===== src/rtl/key_trigger_module.sv =====
// key_trigger_module: debounced push-button to one-shot SOS start pulse with re-trigger lockout
module key_trigger_module #(
  parameter logic [19:0] T10MS     = 20'd499_999,
  parameter logic [24:0] T500MS    = 25'd24_999_999,
  parameter logic [5:0]  LOCK_HALF = 6'd40
) (
  input  logic CLK,
  input  logic RST,
  input  logic Key_In,
  output logic SOS_En,
  output logic Busy
);
  typedef enum logic [1:0] {IDLE, PRESS_WAIT, HELD, RELEASE_WAIT} state_e;
  state_e      state_q, state_d;
  logic [1:0]  sync_q;
  logic        key_s;
  logic [19:0] fcnt_q, fcnt_d;
  logic [24:0] tick_q, tick_d;
  logic [5:0]  half_q, half_d;
  logic        busy_q, busy_d, sos_q, sos_d;
  logic        press_evt, tick_wrap, lock_end, accept;
  assign key_s  = sync_q[1];
  assign SOS_En = sos_q;
  assign Busy   = busy_q;
  // two-flop synchronizer; idles at the released level so reset never looks like a press
  always_ff @(posedge CLK or posedge RST)
    if (RST) sync_q <= 2'b11;
    else     sync_q <= {sync_q[0], Key_In};
  // debounce state and filter counter registers
  always_ff @(posedge CLK or posedge RST)
    if (RST) begin
      state_q <= IDLE;
      fcnt_q  <= '0;
    end else begin
      state_q <= state_d;
      fcnt_q  <= fcnt_d;
    end
  // debounce next state: a level must stay stable for the whole filter window to be taken
  always_comb begin
    state_d = state_q;
    fcnt_d  = fcnt_q;
    case (state_q)
      IDLE:
        if (!key_s) begin
          state_d = PRESS_WAIT;
          fcnt_d  = '0;
        end
      PRESS_WAIT:
        if (key_s)                 state_d = IDLE;
        else if (fcnt_q == T10MS)  state_d = HELD;
        else                       fcnt_d  = fcnt_q + 20'd1;
      HELD:
        if (key_s) begin
          state_d = RELEASE_WAIT;
          fcnt_d  = '0;
        end
      RELEASE_WAIT:
        if (!key_s)                state_d = HELD;
        else if (fcnt_q == T10MS)  state_d = IDLE;
        else                       fcnt_d  = fcnt_q + 20'd1;
      default: state_d = IDLE;
    endcase
  end
  // press event fires only on the PRESS_WAIT->HELD edge, so a long hold yields one event
  always_comb press_evt = (state_q == PRESS_WAIT) && !key_s && (fcnt_q == T10MS);
  // lockout next state: an event on the terminating edge restarts the lockout from zero
  always_comb begin
    tick_wrap = busy_q && (tick_q == T500MS);
    lock_end  = tick_wrap && (half_q == LOCK_HALF - 6'd1);
    accept    = press_evt && (!busy_q || lock_end);
    sos_d     = accept;
    busy_d    = accept ? 1'b1 : busy_q && !lock_end;
    tick_d    = (accept || !busy_q || tick_wrap) ? '0 : tick_q + 25'd1;
    half_d    = (accept || !busy_q || lock_end) ? '0 : half_q + {5'd0, tick_wrap};
  end
  // lockout counters and registered outputs
  always_ff @(posedge CLK or posedge RST)
    if (RST) begin
      tick_q <= '0;
      half_q <= '0;
      busy_q <= 1'b0;
      sos_q  <= 1'b0;
    end else begin
      tick_q <= tick_d;
      half_q <= half_d;
      busy_q <= busy_d;
      sos_q  <= sos_d;
    end
endmodule


===== config.mk =====
export PLATFORM = asap7
export DESIGN_NAME = key_trigger_module
export DESIGN_NICKNAME = d
export VERILOG_FILES = /design/src/rtl/key_trigger_module.sv
export SDC_FILE = /design/constraint.sdc
export NUM_CORES = 1
export LEC_CHECK = 0
export ABC_CLOCK_PERIOD_IN_PS = 430
export CORE_MARGIN = 1
export CORE_UTILIZATION = 50
export CORNER = TC
export DETAILED_ROUTE_END_ITERATION = 6
export DONT_BUFFER_PORTS = 1
export HOLD_SLACK_MARGIN = 3.0
export PLACE_DENSITY = 0.71
export SYNTH_ARGS = -nofsm -noshare
export SYNTH_HDL_FRONTEND = slang
export SYNTH_SLANG_ARGS = --single-unit

===== constraint.sdc =====
# times in ps, capacitances in fF
create_clock -name CLK -period 430 [get_ports CLK]
set_input_delay 43 -clock CLK [delete_from_list [all_inputs] [get_ports CLK]]
set_output_delay 43 -clock CLK [all_outputs]
set_load 3 [all_outputs]

===== asap7_excerpts/config.mk =====
# Some lines of asap7/config.mk
# A value set with ?= is a default, which the design's own settings replace.
export DONT_USE_CELLS          = *x1p*_ASAP7* *xp*_ASAP7*
export DONT_USE_CELLS          += SDF* ICG*
export PLACE_DENSITY ?= 0.60
export MIN_ROUTING_LAYER       ?= M2
export MIN_CLK_ROUTING_LAYER   ?= M4
export MAX_ROUTING_LAYER       ?= M7

===== asap7_excerpts/tech.lef =====
# Some lines of asap7/lef/asap7_tech_1x_201209.lef
LAYER M1
  TYPE ROUTING ;
  DIRECTION VERTICAL ;
  PITCH 0.036 ;
  WIDTH 0.018 ;
END M1
LAYER M2
  TYPE ROUTING ;
  DIRECTION HORIZONTAL ;
  WIDTH 0.018 ;
  PITCH 0.045 0.036 ;
END M2
LAYER M3
  TYPE ROUTING ;
  DIRECTION VERTICAL ;
  PITCH 0.036 ;
  WIDTH 0.018 ;
END M3
LAYER M4
  TYPE ROUTING ;
  DIRECTION HORIZONTAL ;
  PITCH 0.048 ;
  WIDTH 0.024 ;
END M4
LAYER M5
  TYPE ROUTING ;
  DIRECTION VERTICAL ;
  PITCH 0.048 ;
  WIDTH 0.024 ;
END M5
LAYER M6
  TYPE ROUTING ;
  DIRECTION HORIZONTAL ;
  PITCH 0.064 ;
  WIDTH 0.032 ;
END M6
LAYER M7
  TYPE ROUTING ;
  DIRECTION VERTICAL ;
  PITCH 0.064 ;
  WIDTH 0.032 ;
  TYPE ROUTING ;
  DIRECTION VERTICAL ;
END M7
# Some lines of asap7/lef/asap7sc7p5t_28_R_1x_220121a.lef
SITE asap7sc7p5t
  CLASS CORE ;
  SIZE 0.054 BY 0.270 ;
END asap7sc7p5t

===== asap7_excerpts/setRC.tcl =====
# Some lines of asap7/setRC.tcl
# kohm/um and fF/um, for estimates until the routed wires are extracted.
set_layer_rc -layer M2 -resistance 4.62311E-02 -capacitance 1.84542E-01
set_layer_rc -layer M3 -resistance 3.63251E-02 -capacitance 1.53955E-01
set_layer_rc -layer M4 -resistance 2.03083E-02 -capacitance 1.89434E-01
set_layer_rc -layer M5 -resistance 1.93005E-02 -capacitance 1.71593E-01
set_layer_rc -layer M6 -resistance 1.18619E-02 -capacitance 1.76146E-01
set_layer_rc -layer M7 -resistance 1.25311E-02 -capacitance 1.47030E-01
set_wire_rc -signal -resistance 3.23151E-02 -capacitance 1.73323E-01
set_wire_rc -clock -resistance 5.13971E-02 -capacitance 1.44549E-01

===== asap7_excerpts/cells.lib =====
/* Excerpt of the cell library that the flow read, with its values unchanged. It holds, for a
   selection of cell families, the type with the most total area after synthesis of run 1. It also
   covers part of the worst setup path after synthesis of run 1. Some of that path's arcs have their
   delay table, with only the index points near the path's slews and loads. Of an arc's conditions,
   only those that set its delay on the path are kept. The other tables are samples, cut to their
   first index points. Units and nominal conditions, the same in each file, are given once. Other
   cells, attributes and tables are omitted. */
/* asap7/lib/NLDM/asap7sc7p5t_INVBUF_RVT_TT_nldm_220122.lib.gz */
library (asap7sc7p5t_INVBUF_RVT_TT_nldm_211120) {
  delay_model : table_lookup;
  capacitive_load_unit (1,ff);
  leakage_power_unit : "1pW";
  time_unit : "1ps";
  voltage_unit : "1V";
  nom_temperature : 25;
  nom_voltage : 0.7;
  operating_conditions (PVT_0P7V_25C) {
    process : 1;
    temperature : 25;
    voltage : 0.7;
  }
  lu_table_template (delay_template_7x7_x1) {
    variable_1 : input_net_transition;
    variable_2 : total_output_net_capacitance;
  }
  cell (BUFx6f_ASAP7_75t_R) {
    area : 0.1458;
    pin (Y) {
      direction : output;
      function : "A";
      timing () {
        related_pin : "A";
        timing_sense : positive_unate;
        timing_type : combinational;
        cell_fall (delay_template_7x7_x1) {
          index_1 ("20, 40, 80");
          index_2 ("2.88, 5.76, 11.52, 23.04");
          values ( \
            "21.2604, 23.4789, 27.2467, 33.9522", \
            "27.2737, 29.6023, 33.501, 40.2615", \
            "35.5785, 38.1133, 42.1747, 49.1103" \
          );
        }
      }
    }
    pin (A) {
      direction : input;
      capacitance : 1.20287;
      rise_capacitance : 1.20169;
      fall_capacitance : 1.20287;
    }
  }
}
/* asap7/lib/NLDM/asap7sc7p5t_OA_RVT_TT_nldm_211120.lib.gz */
library (asap7sc7p5t_OA_RVT_TT_nldm_211120) {
  cell (OAI21x1_ASAP7_75t_R) {
    area : 0.11664;
    leakage_power () {
      value : 140.085;
    }
    pin (Y) {
      direction : output;
      function : "(!A1 * !A2) + (!B)";
    }
    pin (A1) {
      direction : input;
      capacitance : 1.1124;
      rise_capacitance : 1.1124;
      fall_capacitance : 1.09705;
    }
    pin (A2) {
      direction : input;
      capacitance : 0.952497;
      rise_capacitance : 0.952497;
      fall_capacitance : 0.952422;
    }
    pin (B) {
      direction : input;
      capacitance : 1.25069;
      rise_capacitance : 1.24855;
      fall_capacitance : 1.25069;
    }
  }
}
/* asap7/lib/NLDM/asap7sc7p5t_SEQ_RVT_TT_nldm_220123.lib */
library (asap7sc7p5t_SEQ_RVT_TT_nldm_220123) {
  lu_table_template (delay_template_7x7) {
    variable_1 : input_net_transition;
    variable_2 : total_output_net_capacitance;
  }
  power_lut_template (passive_power_template_7x1) {
    variable_1 : input_transition_time;
  }
  cell (DFFASRHQNx1_ASAP7_75t_R) {
    area : 0.37908;
    leakage_power () {
      value : 288.555;
    }
    pin (QN) {
      direction : output;
      function : "IQN";
      timing () {
        related_pin : "CLK";
        timing_sense : non_unate;
        timing_type : rising_edge;
        cell_fall (delay_template_7x7) {
          index_1 ("5, 10");
          index_2 ("1.44, 2.88, 5.76");
          values ( \
            "58.133, 67.2161, 80.6453", \
            "59.8579, 68.9454, 82.3745" \
          );
        }
      }
    }
    pin (CLK) {
      direction : input;
      capacitance : 0.462899;
      rise_capacitance : 0.462899;
      fall_capacitance : 0.461096;
      internal_power () {
        when : "(!D * !RESETN * !SETN * !QN)";
        rise_power (passive_power_template_7x1) {
          index_1 ("5, 10");
          values ( \
            "0.267014, 0.264108" \
          );
        }
      }
    }
    pin (D) {
      direction : input;
      capacitance : 0.561679;
      rise_capacitance : 0.561679;
      fall_capacitance : 0.558755;
    }
    pin (RESETN) {
      direction : input;
      capacitance : 0.73979;
      rise_capacitance : 0.73979;
      fall_capacitance : 0.737324;
    }
    pin (SETN) {
      direction : input;
      capacitance : 1.07945;
      rise_capacitance : 1.07724;
      fall_capacitance : 1.07945;
    }
    ff (IQN,IQNN) {
      clear : "!SETN";
      clocked_on : "CLK";
      next_state : "!D";
      preset : "!RESETN";
    }
  }
}
/* asap7/lib/NLDM/asap7sc7p5t_SIMPLE_RVT_TT_nldm_211120.lib.gz */
library (asap7sc7p5t_SIMPLE_RVT_TT_nldm_211120) {
  lu_table_template (delay_template_7x7_x1) {
    variable_1 : input_net_transition;
    variable_2 : total_output_net_capacitance;
  }
  power_lut_template (power_template_7x7_x1) {
    variable_1 : input_transition_time;
    variable_2 : total_output_net_capacitance;
  }
  cell (AND2x4_ASAP7_75t_R) {
    area : 0.1458;
    pin (Y) {
      direction : output;
      function : "(A * B)";
      timing () {
        related_pin : "B";
        timing_sense : positive_unate;
        timing_type : combinational;
        cell_rise (delay_template_7x7_x1) {
          index_1 ("5, 10, 20");
          index_2 ("2.88, 5.76");
          values ( \
            "18.6756, 22.2682", \
            "20.1789, 23.7591", \
            "23.3771, 26.9482" \
          );
        }
      }
    }
    pin (A) {
      direction : input;
      capacitance : 1.02282;
      rise_capacitance : 1.02282;
      fall_capacitance : 1.00014;
    }
    pin (B) {
      direction : input;
      capacitance : 0.986417;
      rise_capacitance : 0.98545;
      fall_capacitance : 0.986417;
    }
  }
  cell (AND3x1_ASAP7_75t_R) {
    area : 0.08748;
    leakage_power () {
      value : 100.76;
    }
    pin (Y) {
      direction : output;
      function : "(A * B * C)";
    }
    pin (A) {
      direction : input;
      capacitance : 0.589755;
      rise_capacitance : 0.589102;
      fall_capacitance : 0.589755;
    }
    pin (B) {
      direction : input;
      capacitance : 0.553015;
      rise_capacitance : 0.553015;
      fall_capacitance : 0.541101;
    }
    pin (C) {
      direction : input;
      capacitance : 0.55229;
      rise_capacitance : 0.55229;
      fall_capacitance : 0.539277;
    }
  }
  cell (NAND2x1_ASAP7_75t_R) {
    area : 0.08748;
    leakage_power () {
      value : 91.2355;
    }
    pin (Y) {
      direction : output;
      function : "(!A) + (!B)";
      internal_power () {
        related_pin : "B";
        rise_power (power_template_7x7_x1) {
          index_1 ("5, 10");
          index_2 ("0.72, 1.44, 2.88");
          values ( \
            "0.193895, 0.201608, 0.207855", \
            "0.186267, 0.19231, 0.1993" \
          );
        }
      }
    }
    pin (A) {
      direction : input;
      capacitance : 0.990183;
      rise_capacitance : 0.990183;
      fall_capacitance : 0.953971;
    }
    pin (B) {
      direction : input;
      capacitance : 0.990331;
      rise_capacitance : 0.988843;
      fall_capacitance : 0.990331;
    }
  }
  cell (OR3x1_ASAP7_75t_R) {
    area : 0.08748;
    leakage_power () {
      value : 98.7865;
    }
    pin (Y) {
      direction : output;
      function : "(A) + (B) + (C)";
    }
    pin (A) {
      direction : input;
      capacitance : 0.591509;
      rise_capacitance : 0.591509;
      fall_capacitance : 0.589412;
    }
    pin (B) {
      direction : input;
      capacitance : 0.553062;
      rise_capacitance : 0.541743;
      fall_capacitance : 0.553062;
    }
    pin (C) {
      direction : input;
      capacitance : 0.553348;
      rise_capacitance : 0.540973;
      fall_capacitance : 0.553348;
    }
  }
  cell (OR4x1_ASAP7_75t_R) {
    area : 0.10206;
    pin (Y) {
      direction : output;
      function : "(A) + (B) + (C) + (D)";
      timing () {
        related_pin : "C";
        timing_sense : positive_unate;
        timing_type : combinational;
        cell_fall (delay_template_7x7_x1) {
          index_1 ("10, 20, 40");
          index_2 ("1.44, 2.88, 5.76, 11.52");
          values ( \
            "41.0928, 47.6996, 58.7343, 78.4318", \
            "43.1296, 49.7185, 60.7637, 80.4681", \
            "46.9748, 53.553, 64.5761, 84.3151" \
          );
        }
      }
    }
    pin (A) {
      direction : input;
      capacitance : 0.596175;
      rise_capacitance : 0.596175;
      fall_capacitance : 0.592498;
    }
    pin (B) {
      direction : input;
      capacitance : 0.551855;
      rise_capacitance : 0.541074;
      fall_capacitance : 0.551855;
    }
    pin (C) {
      direction : input;
      capacitance : 0.547777;
      rise_capacitance : 0.537029;
      fall_capacitance : 0.547777;
    }
    pin (D) {
      direction : input;
      capacitance : 0.567232;
      rise_capacitance : 0.554792;
      fall_capacitance : 0.567232;
    }
  }
  cell (OR5x1_ASAP7_75t_R) {
    area : 0.11664;
    pin (Y) {
      direction : output;
      function : "(A) + (B) + (C) + (D) + (E)";
      timing () {
        related_pin : "C";
        timing_sense : positive_unate;
        timing_type : combinational;
        cell_fall (delay_template_7x7_x1) {
          index_1 ("20, 40, 80, 160");
          index_2 ("1.44, 2.88, 5.76");
          values ( \
            "50.6988, 57.9767, 69.8347", \
            "54.5835, 61.8386, 73.7033", \
            "61.1034, 68.5777, 80.5696", \
            "70.776, 78.4537, 90.8087" \
          );
        }
      }
    }
    pin (A) {
      direction : input;
      capacitance : 0.516661;
      rise_capacitance : 0.516661;
      fall_capacitance : 0.515297;
    }
    pin (B) {
      direction : input;
      capacitance : 0.469667;
      rise_capacitance : 0.458156;
      fall_capacitance : 0.469667;
    }
    pin (C) {
      direction : input;
      capacitance : 0.468006;
      rise_capacitance : 0.456165;
      fall_capacitance : 0.468006;
    }
    pin (D) {
      direction : input;
      capacitance : 0.468636;
      rise_capacitance : 0.457041;
      fall_capacitance : 0.468636;
    }
    pin (E) {
      direction : input;
      capacitance : 0.505944;
      rise_capacitance : 0.493509;
      fall_capacitance : 0.505944;
    }
  }
  cell (XOR2x2_ASAP7_75t_R) {
    area : 0.16038;
    pin (Y) {
      direction : output;
      function : "(A * !B) + (!A * B)";
      timing () {
        related_pin : "B";
        timing_sense : negative_unate;
        timing_type : combinational;
        when : "A";
        cell_rise (delay_template_7x7_x1) {
          index_1 ("20, 40");
          index_2 ("1.44, 2.88");
          values ( \
            "37.7394, 41.5295", \
            "43.6157, 47.4716" \
          );
        }
      }
    }
    pin (A) {
      direction : input;
      capacitance : 0.920837;
      rise_capacitance : 0.839147;
      fall_capacitance : 0.920837;
    }
    pin (B) {
      direction : input;
      capacitance : 0.972031;
      rise_capacitance : 0.972031;
      fall_capacitance : 0.964337;
    }
  }
}

# ---- Word level (Yosys, flattened, before mapping)
# Index checks and enable logic that the tools add are counted.
dict set report totals {
  ff_bits 57
  input_bits 3
  output_inout_bits 2
  elab_cells 54
}
dict set report op_classes {
  addsub 3
  n_eq_ne 12
  n_mux 16
  reduce_logical 16
}
# cell count
set op_table {}
lappend op_table {{2-to-1 mux 20 bit} 5}
lappend op_table {{one-hot mux 20 bit (4 select lines)} 1}
lappend op_table {{adder 25 x 1 -> 25 bit (second input constant)} 1}
lappend op_table {{equality test 25 bit (second input constant)} 1}
lappend op_table {{2-to-1 mux 25 bit} 1}
lappend op_table {{adder 20 x 1 -> 20 bit (second input constant)} 1}
lappend op_table {{equality test 20 x 19 -> 1 bit (second input constant)} 1}
lappend op_table {{2-to-1 mux 2 bit} 6}
lappend op_table {{!= test 2 bit (second input constant)} 4}
lappend op_table {{one-hot mux 2 bit (4 select lines)} 1}
lappend op_table {{AND reduction 4 bit} 2}
lappend op_table {{adder 6 x 1 -> 6 bit} 1}
lappend op_table {{equality test 6 bit (second input constant)} 1}
lappend op_table {{logical AND 1 bit} 6}
lappend op_table {{2-to-1 mux 6 bit} 1}
lappend op_table {{!= test 3 bit (second input constant)} 2}
lappend op_table {{equality test 2 bit (second input constant)} 2}
lappend op_table {{logical OR 1 bit} 4}
lappend op_table {{logical NOT 1 bit} 3}
lappend op_table {{equality test 2 x 1 -> 1 bit (second input constant)} 1}
lappend op_table {{logical NOT 2 bit} 1}
lappend op_table {{2-to-1 mux 1 bit} 1}

# ---- Depth between registers and ports, before layout
# Gate-level depths: netlist of run 1.
dict set report logic_depth {
  word_depth 8
  mapped_depth 7
  depth_no_buf 5
}

# ---- Worst setup path before layout of run 1
# No wires, ideal clock.
dict set report synth_path {
  kind {flip-flop to flip-flop}
  startpoint {register tick_q[1]}
  endpoint {register tick_q[21]}
  setup_ps 18.5
  arrival_ps 312.1
  t_required_ps 411.5
  setup_slack_ps 99.4
  path_stages_with_launch 7
  n_path_buf 1
  synth_period_minus_slack_ps 330.6
  path_cell_list {DFFASRHQNx1 > OR5x1 > OR3x1 > BUFx6f > OR4x1 > XOR2x2 > AND2x4}
}
dict set report synth_between {
  elab_chain_cells 8
}
# item line
set synth_rtl {}
lappend synth_rtl {{start: declaration} 18} ;# logic [24:0] tick_q, tick_d;
lappend synth_rtl {{start signal: assignment} 84} ;# tick_q <= tick_d;
lappend synth_rtl {{parallel branches: the longest is 7 deep, another holds adder 25 x 1 -> 25 bit} -}
lappend synth_rtl {{2-to-1 mux 25 bit (*)} 73} ;# tick_d = (accept || !busy_q || tick_wrap) ? '0 : tick_q + 25'd1;
lappend synth_rtl {{via tick_d[21]} 18}
# Mark *: on every way through the listed nets, which the timed path passes.
# A chain may end at the register's enable or synchronous reset.

# ---- Worst setup path after layout of run 1
dict set report layout_path {
  startpoint {register tick_q[0]}
  endpoint {register tick_q[15]}
}
# Same word-level chain as after synthesis.

# ---- The excerpt's cells in the synthesized netlist of run 1
# cell count area_um2
set synth_cells_by_type {}
lappend synth_cells_by_type {DFFASRHQNx1 57 21.608}
lappend synth_cells_by_type {NAND2x1 29 2.537}
lappend synth_cells_by_type {AND3x1 27 2.362}
lappend synth_cells_by_type {OR3x1 23 2.012}
lappend synth_cells_by_type {OAI21x1 16 1.866}
lappend synth_cells_by_type {OR4x1 15 1.531}
lappend synth_cells_by_type {OR5x1 13 1.516}
lappend synth_cells_by_type {XOR2x2 8 1.283}
lappend synth_cells_by_type {BUFx6f 2 0.292}
lappend synth_cells_by_type {AND2x4 1 0.146}
lappend synth_cells_by_type {{other types (20)} 103 9.462}
lappend synth_cells_by_type {{all cells} 294 44.615}

# ---- Slew, load and delay along the worst setup path after synthesis of run 1
# No wires, ideal clock.
dict set report synth_path_start {
  kind {flip-flop to flip-flop}
  launch_clock_arrival_ps 0.0
}
# cell pins edge_in_out in_slew_ps fanout load_fF cell_delay_ps
set synth_path_arcs {}
lappend synth_path_arcs {DFFASRHQNx1 {CLK to QN} {rise to fall} 0.0 5 4.22 71.7}
lappend synth_path_arcs {OR5x1 {C to Y} {fall to fall} 46.6 6 4.19 68.3}
lappend synth_path_arcs {OR3x1 {B to Y} {fall to fall} 40.1 3 2.28 42.6}
lappend synth_path_arcs {BUFx6f {A to Y} {fall to fall} 23.0 10 5.85 24.5}
lappend synth_path_arcs {OR4x1 {C to Y} {fall to fall} 11.6 3 2.91 48.1}
lappend synth_path_arcs {XOR2x2 {B to Y} {fall to rise} 29.0 1 0.99 39.2}
lappend synth_path_arcs {AND2x4 {B to Y} {rise to rise} 11.1 1 0.56 17.6}
dict set report synth_capture {
  arrival_ps 312.1
  t_required_ps 411.5
  setup_slack_ps 99.4
}

==> impl_metrics.csv, run 1 <==
group,metric,value,unit
floorplanning,fp.coreArea,86.3,µm²
route,drc,0,
hold_path,hold_path_class,"input port to flop",
synthesis,synth_cell_types,30,
clock_network,cts_resized,0,
route,wl_m3,358,µm
global_route,grt_max_degree,35,
floorplanning,die_w,11.4,µm
global_route,gr-total-overflow,0,
final_layout,area_growth_syn_to_layout,13.4,%
power_and_ir_drop,power_density,4520,nW/µm²
clock_network,ctsHtreeMaxLevel,3,
synthesis,post_synthesis_cell_type_with_the_largest_combined_area,"DFFASRHQNx1_ASAP7_75t_R",
floorplanning,std_cell_rows,34,
floorplanning,floorplan.die.height,11.4,µm
placed_design,placement.cell_area,48.4,µm²
synthesis,synth.top_cell.area_share,0.484,
route,route.layer.m2.wl,300,µm
worst_setup_path,timing.setup.critical_path_class,"flop to flop",
placed_design,gp_congestion,0.570,
timing,finalHoldViolCount,0,
final_layout,fillCellCount,478,
clock_network,clkLatencyLatePin,62,ps
worst_setup_path,timing.rr.start,"tick_q[0]",
worst_setup_path,setup.worst_path.end_class,"flop",
power_and_ir_drop,power.switching_fraction,0.332,
clock_network,clock_buffer_count_from_cts,9,
floorplanning,io_pins,5,
floorplanning,floorplan.initialDensity,0.517,
clock_network,cts_tree,"built",
floorplanning,design.die.area,131,µm²
worst_setup_path,cp-start-kind,"flop",
route,m4_wl,47,µm
worst_setup_path,critPathMaxStageDelay,86,ps
clock_network,cts_hold_repair.buffers,7,
worst_setup_path,maximum_fanout_count_along_the_critical_path,12,
final_layout,postLayoutCoreUtil,0.586,
placed_design,dp.final_hpwl,486,µm
final_layout,antennaDiodeCount,0,
clock_network,cts.sink_count,57,
timing,setup_viol_count_final,0,
final_layout,share_of_layout_cells_above_drive_strength_1,0.175,
final_layout,stdcell_area,50.6,µm²
timing,worst_clock_skew,5.62,ps
power_and_ir_drop,power_frac_comb,0.078,
hold_path,critical_hold_path_startpoint,"Key_In",
global_route,via_count_of_the_first_global_routing_pass,2657,
timing,final.setup.tns,0,ps
power_and_ir_drop,power.net_switching,0.0758,mW
worst_setup_path,worstReg2RegEnd,"tick_q[15]",
synthesis,synthCells,294,
route,routed_via_density,6.88,
timing,setup_ws,65.5,ps
synthesis,ys_top_cells_by_area,"DFFASRHQNx1_ASAP7_75t_R 48%, NAND2x1_ASAP7_75t_R 5.7%, AND3x1_ASAP7_75t_R 5.3%",
worst_setup_path,worstPathRequired,476,ps
timing,max_slew_margin,0.643,
clock_network,clock_tree.buffer_depth,2,
route,wl_per_cell,1.66,µm
synthesis,synth_sequential_area_ratio,0.484,
synthesis,postSynthAreaPerCell,0.152,µm²
timing,slew_at_the_pin_closest_to_its_max_slew_limit,114,ps
power_and_ir_drop,leakagePower,32.1,nW
power_and_ir_drop,design_internal_power,0.153,mW
final_layout,layout.nets,364,
power_and_ir_drop,vdd_ir_drop_max,1650,µV
worst_setup_path,timing.critical_path.arrival,410,ps
timing,rsz_0062_raised_after_global_routing,"false",
synthesis,synth-seq-cells,57,
worst_setup_path,setup.reg_to_reg.worst_slack,65,ps
power_and_ir_drop,part_of_the_total_power_dissipated_in_sequential_elements,0.411,
route,antenna_left,0,
route,detail_route.iter0.violations,133,
final_layout,layout_common_cells,"57 x DFFASRHQNx1_ASAP7_75t_R, 57 x TIEHIx1_ASAP7_75t_R, 29 x NAND2x1_ASAP7_75t_R, 27 x INVx1_ASAP7_75t_R, 27 x AND3x1_ASAP7_75t_R",
worst_setup_path,worst-r2r-cell-count,5,
global_route,grt_util_all_layers,0.0699,
timing,layout_min_cycle_time,365,ps
timing,finalCritPeriodShare,0.848,
hold_path,hold-path-endpoint,"sync_q[0]",
route,firstDrtPassIters,4,
worst_setup_path,worst_path_most_repeated_cell,"OR5x1_ASAP7_75t_R",
run,timing.max_cap.violations,0,
route,num_vias,2988,
placed_design,port_buffers,0,
worst_setup_path,crit_slowest_cell,"DFFASRHQNx1_ASAP7_75t_R",
power_and_ir_drop,p_clk_frac,0.511,
run_status,outcome,"finished clean",
synthesis,netlist_area,44.6,µm²
placed_design,preCtsSetupSlack,74.1,ps
clock_network,postCtsSetupBuffers,0,
synthesis,ys_warn_count,1,
worst_setup_path,worstPathCellList,"OR5x1 -> OR3x1 -> OR5x1 -> XOR2x2 -> AND2x2",
timing,achievable-frequency,2.74,GHz
clock_network,ctsRootBufferMaster,"BUFx2_ASAP7_75t_R",
global_route,grt_pass1_wl,1.23,mm
hold_path,worst_hold_path.num_cells,3,
timing,final_max_slew_viol_count,0,
route,routed_wl,719,µm
clock_network,path_clk_slew,32,ps
[metrics by stage]
| step | hold WS [ps] | power (mW) | instances |
|---|---|---|---|
| after detailed placement | 32.7 | 0.113 | 411 |
| after global routing | 7.01 | 0.238 | 434 |
| final | 12.6 | 0.229 | 434 |
| after global placement | 32.7 | 0.113 | 411 |
| after CTS | 9.15 | 0.230 | 434 |
| after floorplan | 32.6 | 0.112 | 350 |
[per-layer routing]
| metal | global-route usage | vias up | share of wire |
|---|---|---|---|
| M3 | 0.132 | 129 | 0.50 |
| M2 | 0.172 | 1723 | 0.42 |
| M5 | 0.0230 | 0 | 0.018 |
| M6 | 0 | 0 | 0 |
| M1 | - | 1123 | - |
| M7 | 0 | - | 0 |
| M4 | 0.0180 | 13 | 0.065 |
[how the worst max path moves through the flow]
stage	depth (start not counted)	start	to
after floorplan	6	tick_q[1]	tick_q[21]
after global placement	5	tick_q[0]	tick_q[15]
after detailed placement	5	tick_q[0]	tick_q[15]
after CTS	5	tick_q[0]	tick_q[15]
after global routing	5	tick_q[0]	tick_q[15]
final	5	tick_q[0]	tick_q[15]
[critical path: cells and delay by family (launching register included)]
| family | cells | cell delay [ps] |
|---|---|---|
| AND/OR/NAND/NOR | 4 | 221 |
| XOR/XNOR | 1 | 38 |
| flip-flops | 1 | 86 |
[cell type report]
| cell class | count | area, µm² | share of cell area |
|---|---|---|---|
| flip-flops and latches | 57 | 21.6 | 0.427 |
| multi-input cells | 199 | 20.9 | 0.414 |
| tie cells | 57 | 2.49 | 0.0493 |
| well taps | 68 | 1.98 | 0.0392 |
| clock buffers | 13 | 1.39 | 0.0274 |
| inverters | 28 | 1.24 | 0.0245 |
| repair buffers | 9 | 0.685 | 0.0135 |
| clock inverters | 3 | 0.248 | 0.00490 |
[kinds of logic (layout without fill, tap and decap cells)]
group                  Yosys count  in the layout  synth area share
AND/OR/NAND/NOR                152            152             0.328
flip-flops                      57             57             0.484
buffers and inverters           37             53            0.0454
AO/OA/AOI/OAI                   35             35            0.0977
XOR/XNOR                        12             12            0.0431
other                            1             57          0.000980
[flip-flops by register name, indices dropped and copies added, names as in the netlist]
name,flops
tick_q,25
fcnt_q,20
half_q,6
state_q,2
sync_q,2
Busy,1
SOS_En,1
[power groups by stage]
| stage | Clock, mW | Sequential [mW] | Combinational, mW |
|---|---|---|---|
| finish | 0.117 | 0.0939 | 0.0178 |
| global route | 0.124 | 0.0941 | 0.0193 |
| CTS | 0.119 | 0.0939 | 0.0177 |
| detailed placement | 0 | 0.0970 | 0.0165 |
| global placement | 0 | 0.0970 | 0.0163 |
| floorplan | 0 | 0.0962 | 0.0155 |
[cells in the mapped netlist]
cell,instances
BUFx6f_ASAP7_75t_R,2
AO31x2_ASAP7_75t_R,1
OA31x2_ASAP7_75t_R,2
OAI21x1_ASAP7_75t_R,16
XOR2x2_ASAP7_75t_R,8
AND4x1_ASAP7_75t_R,6
AO32x1_ASAP7_75t_R,2
TIEHIx1_ASAP7_75t_R,1
XNOR2x2_ASAP7_75t_R,4
NAND2x1_ASAP7_75t_R,29
NAND3x1_ASAP7_75t_R,3
AO21x1_ASAP7_75t_R,4
OA211x2_ASAP7_75t_R,2
INVx1_ASAP7_75t_R,28
AO211x2_ASAP7_75t_R,1
AOI21x1_ASAP7_75t_R,4
AND3x1_ASAP7_75t_R,27
BUFx2_ASAP7_75t_R,7
AND3x2_ASAP7_75t_R,2
AND2x4_ASAP7_75t_R,1
AND2x2_ASAP7_75t_R,7
OR2x2_ASAP7_75t_R,7
OR3x1_ASAP7_75t_R,23
OA21x2_ASAP7_75t_R,3
OR4x1_ASAP7_75t_R,15
DFFASRHQNx1_ASAP7_75t_R,57
NOR3x1_ASAP7_75t_R,3
AND5x1_ASAP7_75t_R,5
NOR2x1_ASAP7_75t_R,11
OR5x1_ASAP7_75t_R,13
No activity file was read; power rests on OpenSTA's default activity.
==> run 2, diff against run 1 <==
Settings changed: ABC_CLOCK_PERIOD_IN_PS 430 to 360.
Clock period 430 ps to 360 ps, I/O delays scaled along.
==> run 2 against run 1 <==
Against the previous run:
- non-clock buffer count grew 13
- global-route usage barely moved
- flip-flop and latch count stayed put
- clock skew rose by 1.1 ps
- combinational power increased by 33%
- final area grew 1.9%
- clock power is 14% higher
- wire length unchanged
- sequential power rose by 18%
- largest cell class unchanged
==> impl_metrics.csv, run 2 (same netlist as run 1, synthesis figures left out) <==
group,metric,value,unit
run_status,outcome,"finished clean",
timing,max_slew_margin,0.647,
power_and_ir_drop,leakagePower,34.4,nW
power_and_ir_drop,part_of_the_total_power_dissipated_in_sequential_elements,0.416,
worst_setup_path,timing.critical_path.arrival,377,ps
timing,layout_min_cycle_time,335,ps
route,firstDrtPassIters,2,
clock_network,clock_buffer_count_from_cts,9,
timing,worst_clock_skew,6.72,ps
power_and_ir_drop,design_internal_power,0.182,mW
floorplanning,std_cell_rows,34,
route,maxUsedRoutingLayer,"M5",
timing,final.setup.tns,0,ps
floorplanning,floorplan.die.height,11.4,µm
global_route,grt_max_degree,39,
route,wl_m3,348,µm
clock_network,path_clk_slew,31,ps
timing,achievable-frequency,2.99,GHz
placed_design,dp.final_hpwl,521,µm
timing,final_max_slew_viol_count,0,
route,m4_wl,55,µm
route,detail_route.iter0.violations,61,
floorplanning,fp.coreArea,86.3,µm²
route,num_vias,2962,
floorplanning,floorplan.initialDensity,0.517,
clock_network,clock_tree.buffer_depth,2,
power_and_ir_drop,power_density,5190,nW/µm²
clock_network,cts_hold_repair.buffers,7,
final_layout,multiInputGateArea,20.9,µm²
final_layout,fillCellCount,458,
route,antenna_left,0,
placed_design,gp_congestion,0.538,
worst_setup_path,maximum_fanout_count_along_the_critical_path,8,
timing,finalCritPeriodShare,0.930,
worst_setup_path,setup.worst_path.end_class,"flop",
placed_design,placement.cell_area,49.5,µm²
power_and_ir_drop,power.net_switching,0.0858,mW
global_route,via_count_of_the_first_global_routing_pass,2703,
floorplanning,design.die.area,131,µm²
route,route.layer.m2.wl,300,µm
global_route,grt_util_all_layers,0.0697,
power_and_ir_drop,power_frac_comb,0.089,
route,routed_wl,719,µm
final_layout,area.sequential,21.6,µm²
final_layout,antennaDiodeCount,0,
global_route,gr-total-overflow,0,
final_layout,top_register,"tick_q",
timing,setup_viol_count_final,0,
worst_setup_path,worstPathRequired,403,ps
hold_path,hold_path_class,"input port to asynchronous set/reset pin",
final_layout,layout_common_cells,"57 x DFFASRHQNx1_ASAP7_75t_R, 57 x TIEHIx1_ASAP7_75t_R, 29 x NAND2x1_ASAP7_75t_R, 27 x INVx1_ASAP7_75t_R, 27 x AND3x1_ASAP7_75t_R",
route,wl_per_cell,1.61,µm
clock_network,postCtsSetupBuffers,0,
power_and_ir_drop,power.switching_fraction,0.320,
worst_setup_path,cp-start-kind,"flop",
floorplanning,die_w,11.4,µm
clock_network,cts_resized,0,
power_and_ir_drop,vdd_ir_drop_max,1530,µV
run,timing.max_cap.violations,0,
final_layout,layout_top_registers,"tick_q x25, fcnt_q x20, half_q x6",
timing,finalHoldViolCount,0,
final_layout,layout.nets,377,
final_layout,area_growth_syn_to_layout,15.6,%
clock_network,ctsRootBufferMaster,"BUFx2_ASAP7_75t_R",
timing,rsz_0062_raised_after_global_routing,"false",
final_layout,stdcell_area,51.6,µm²
worst_setup_path,timing.setup.critical_path_class,"flop to flop",
placed_design,port_buffers,0,
clock_network,cts.sink_count,57,
clock_network,clkLatencyLatePin,62,ps
timing,slew_at_the_pin_closest_to_its_max_slew_limit,113,ps
final_layout,largest_reg_flops,25,
final_layout,share_of_layout_cells_above_drive_strength_1,0.201,
power_and_ir_drop,p_clk_frac,0.496,
route,routed_via_density,6.64,
route,drc,0,
floorplanning,io_pins,5,
clock_network,ctsHtreeMaxLevel,3,
global_route,grt_pass1_wl,1.21,mm
clock_network,cts_tree,"built",
run 2: cell types whose count changed in the layout (fill, tap and decap cells not counted):
cell                change
INVx4_ASAP7_75t_R       -2
BUFx8_ASAP7_75t_R       -3
BUFx10_ASAP7_75t_R      +2
BUFx2_ASAP7_75t_R       +3
BUFx3_ASAP7_75t_R      +12
run 2: worst paths after layout:
kind,from,to,slack [ps],cells after the start
max,fcnt_q[4],fcnt_q[17],25,5
min in group CLK,Key_In,sync_q[0],24,4
max in group asynchronous,RST,half_q[3],271,5
min,RST,sync_q[0],9,4
max reg2reg,fcnt_q[4],fcnt_q[17],25,5
min reg2reg,sync_q[0],sync_q[1],46,1
run 2: cell type report:
| cell class | count | area share |
|---|---|---|
| clock buffer | 14 | 0.0274 |
| multi-input combinational | 199 | 0.406 |
| inverter | 28 | 0.0240 |
| tie | 57 | 0.0484 |
| sequential | 57 | 0.419 |
| clock inverter | 1 | 0.00141 |
| timing repair buffer | 22 | 0.0351 |
| tap | 68 | 0.0385 |
run 2: worst max-delay path, cell delays in order (launching register included):
cell                     delay [ps]
DFFASRHQNx1_ASAP7_75t_R          76
OR5x1_ASAP7_75t_R                57
OR5x1_ASAP7_75t_R                77
OR3x1_ASAP7_75t_R                49
XOR2x2_ASAP7_75t_R               37
AND2x2_ASAP7_75t_R               19
run 2: metrics by stage:
stage	std cells	hold WS (ps)	util	worst slack [ps]	total power, mW
5_1_grt	446	3.80	0.598	17.2	0.277
3_5_place_dp	423	25.7	0.574	34.0	0.137
6_report	446	8.63	0.598	25.1	0.268
2_1_floorplan	350	25.6	-	29.4	0.133
4_1_cts	445	4.40	0.597	26.9	0.269
3_3_place_gp	423	25.7	0.574	38.5	0.137
run 2: power groups by stage:
stage          Clock, mW  Combinational, mW  Sequential (mW)
2_1_floorplan          0             0.0185            0.115
3_3_place_gp           0             0.0219            0.115
3_5_place_dp           0             0.0220            0.115
4_1_cts            0.134             0.0234            0.111
5_1_grt            0.140             0.0254            0.112
6_report           0.133             0.0237            0.111
run 2: per-layer routing:
layer  vias to the layer above  GRT usage
M7                           -          0
M6                           0          0
M5                           0     0.0239
M4                          17     0.0186
M3                         131      0.131
M2                        1666      0.171
M1                        1148          -
==> run 3, diff against run 2 <==
Settings changed: ABC_CLOCK_PERIOD_IN_PS 360 to 410, HOLD_SLACK_MARGIN 3.0 to 8.0.
Clock period 360 ps to 410 ps, I/O delays scaled along.
==> run 3 against run 2 <==
Against the previous run:
- register-to-register slack gained 27 ps
- clock-buffer cell count shrank 1
- final area shrank 2.0%
- sequential share of layout area grew 0.86 points
- worst hold slack gained 4.4 ps
- flip-flop and latch count is the same
- wire length shrank 1.8%
- first-iteration DRC count grew 41%
- via count grew 0.71%
- global-route usage is essentially flat
- final cell count shrank 2.2%
==> impl_metrics.csv, run 3 (same netlist as run 1, synthesis figures left out) <==
group,metric,value,unit
run_status,outcome,"finished clean",
final_layout,antennaDiodeCount,0,
power_and_ir_drop,power_density,4410,nW/µm²
global_route,via_count_of_the_first_global_routing_pass,2685,
power_and_ir_drop,vdd_ir_drop_max,1600,µV
timing,slew_at_the_pin_closest_to_its_max_slew_limit,111,ps
power_and_ir_drop,leakagePower,32.1,nW
clock_network,cts.sink_count,57,
clock_network,ctsRootBufferMaster,"BUFx2_ASAP7_75t_R",
worst_setup_path,worstPathRequired,457,ps
floorplanning,std_cell_rows,34,
timing,layout_min_cycle_time,358,ps
worst_setup_path,worst-r2r-cell-count,5,
worst_setup_path,timing.setup.critical_path_class,"flop to flop",
timing,setup_viol_count_final,0,
final_layout,largest_reg_flops,25,
clock_network,ctsHtreeMaxLevel,3,
worst_setup_path,setup.reg_to_reg.worst_slack,52,ps
worst_setup_path,crit_cells,5,
timing,rsz_0062_raised_after_global_routing,"false",
worst_setup_path,timing.rr.start,"tick_q[1]",
timing,max_slew_margin,0.652,
route,detail_route.iter0.violations,86,
clock_network,clock_buffer_count_from_cts,9,
global_route,gr-total-overflow,0,
timing,final.setup.tns,0,ps
timing,achievable-frequency,2.80,GHz
floorplanning,floorplan.initialDensity,0.517,
global_route,grt_max_degree,34,
clock_network,cts_tree,"built",
clock_network,postCtsSetupBuffers,0,
clock_network,clkLatencyLatePin,62,ps
placed_design,port_buffers,0,
placed_design,preCtsSetupSlack,56.2,ps
clock_network,path_clk_slew,29,ps
worst_setup_path,worst_path_most_repeated_cell,"OR5x1_ASAP7_75t_R",
worst_setup_path,worstReg2RegEnd,"tick_q[15]",
hold_path,hold_path_class,"input port to asynchronous set/reset pin",
route,wl_per_cell,1.62,µm
worst_setup_path,critical_path_buf_inv_count,0,
final_layout,area_growth_syn_to_layout,13.2,%
global_route,grt_util_all_layers,0.0695,
route,routed_wl,706,µm
timing,final_max_slew_viol_count,0,
floorplanning,die_w,11.4,µm
final_layout,layout.nets,367,
route,firstDrtPassIters,4,
timing,finalCritPeriodShare,0.872,
final_layout,layout_top_registers,"tick_q x25, fcnt_q x20, half_q x6",
final_layout,share_of_layout_cells_above_drive_strength_1,0.179,
run,timing.max_cap.violations,0,
timing,setup_ws,52.4,ps
worst_setup_path,worstPathCellList,"OR5x1 -> OR3x1 -> OR5x1 -> XOR2x2 -> AND2x2",
worst_setup_path,crit_slowest_cell,"DFFASRHQNx1_ASAP7_75t_R",
worst_setup_path,cp-start-kind,"flop",
floorplanning,io_pins,5,
clock_network,cts_hold_repair.buffers,8,
worst_setup_path,timing.critical_path.arrival,405,ps
floorplanning,floorplan.die.height,11.4,µm
timing,finalHoldViolCount,0,
clock_network,clock_tree.buffer_depth,2,
floorplanning,fp.coreArea,86.3,µm²
global_route,grt_pass1_wl,1.22,mm
timing,worst_clock_skew,6.45,ps
floorplanning,design.die.area,131,µm²
route,antenna_left,0,
route,drc,0,
worst_setup_path,critical_path.top_delay_family,"simple AND/OR/NAND/NOR gates",
route,routed_via_density,6.84,
placed_design,dp.final_hpwl,489,µm
worst_setup_path,critPathMaxStageDelay,82,ps
worst_setup_path,maximum_fanout_count_along_the_critical_path,12,
final_layout,layout_common_cells,"57 x DFFASRHQNx1_ASAP7_75t_R, 57 x TIEHIx1_ASAP7_75t_R, 29 x NAND2x1_ASAP7_75t_R, 27 x INVx1_ASAP7_75t_R, 27 x AND3x1_ASAP7_75t_R",
worst_setup_path,setup.worst_path.end_class,"flop",
placed_design,gp_congestion,0.557,
clock_network,cts_resized,0,
route,num_vias,2983,
final_layout,top_register,"tick_q",
[run 3: cell count changes in the layout (fill, tap and decap cells not counted)]
cell / delta
INVx3_ASAP7_75t_R: +1
BUFx3_ASAP7_75t_R: -10
BUFx8_ASAP7_75t_R: +1
BUFx10_ASAP7_75t_R: -2
[run 3: worst min-delay path: cells and delay by family]
family	cells	cell delay, ps
buf+inv	4	62
[run 3: power breakdown]
group	internal (mW)	switching (mW)
Combinational	0.00586	0.0129
Sequential	0.0949	0.00358
Clock	0.0468	0.0587
[run 3: metrics by stage]
stage,power (mW),utilization,hold slack [ps],cell area (µm²),cells
floorplan,0.117,-,30.6,47.1,350
global placement,0.119,0.564,30.7,48.6,413
detailed placement,0.119,0.564,30.7,48.6,413
CTS,0.224,0.586,11.2,50.5,436
global route,0.231,0.586,9.23,50.5,436
finish,0.223,0.586,13.0,50.5,436
[run 3: routing by layer]
metal / vias up / GRT usage / wire length, µm
M7: - / 0 / 0
M6: 0 / 0 / 0
M5: 0 / 0.0211 / 13
M4: 12 / 0.0219 / 53
M3: 131 / 0.133 / 352
M2: 1712 / 0.166 / 286
M1: 1128 / - / -
[run 3: final cells by class]
class | instances | area, µm²
Clock buffer | 13 | 1.18
Clock inverter | 2 | 0.146
Fill cell | 482 | 35.7
Inverter | 28 | 1.24
Multi-Input combinational cell | 199 | 20.9
Sequential cell | 57 | 21.6
Tap cell | 68 | 1.98
Tie cell | 57 | 2.49
Timing Repair Buffer | 12 | 0.933
[run 3: how the worst max path moves through the flow]
| stage | startpoint | endpoint | slack [ps] |
|---|---|---|---|
| 2_1_floorplan | tick_q[1] | tick_q[21] | 79 |
| 3_3_place_gp | tick_q[1] | tick_q[15] | 62 |
| 3_5_place_dp | tick_q[1] | tick_q[15] | 56 |
| 4_1_cts | tick_q[1] | tick_q[15] | 53 |
| 5_1_grt | tick_q[1] | tick_q[15] | 42 |
| 6_report | tick_q[1] | tick_q[15] | 52 |
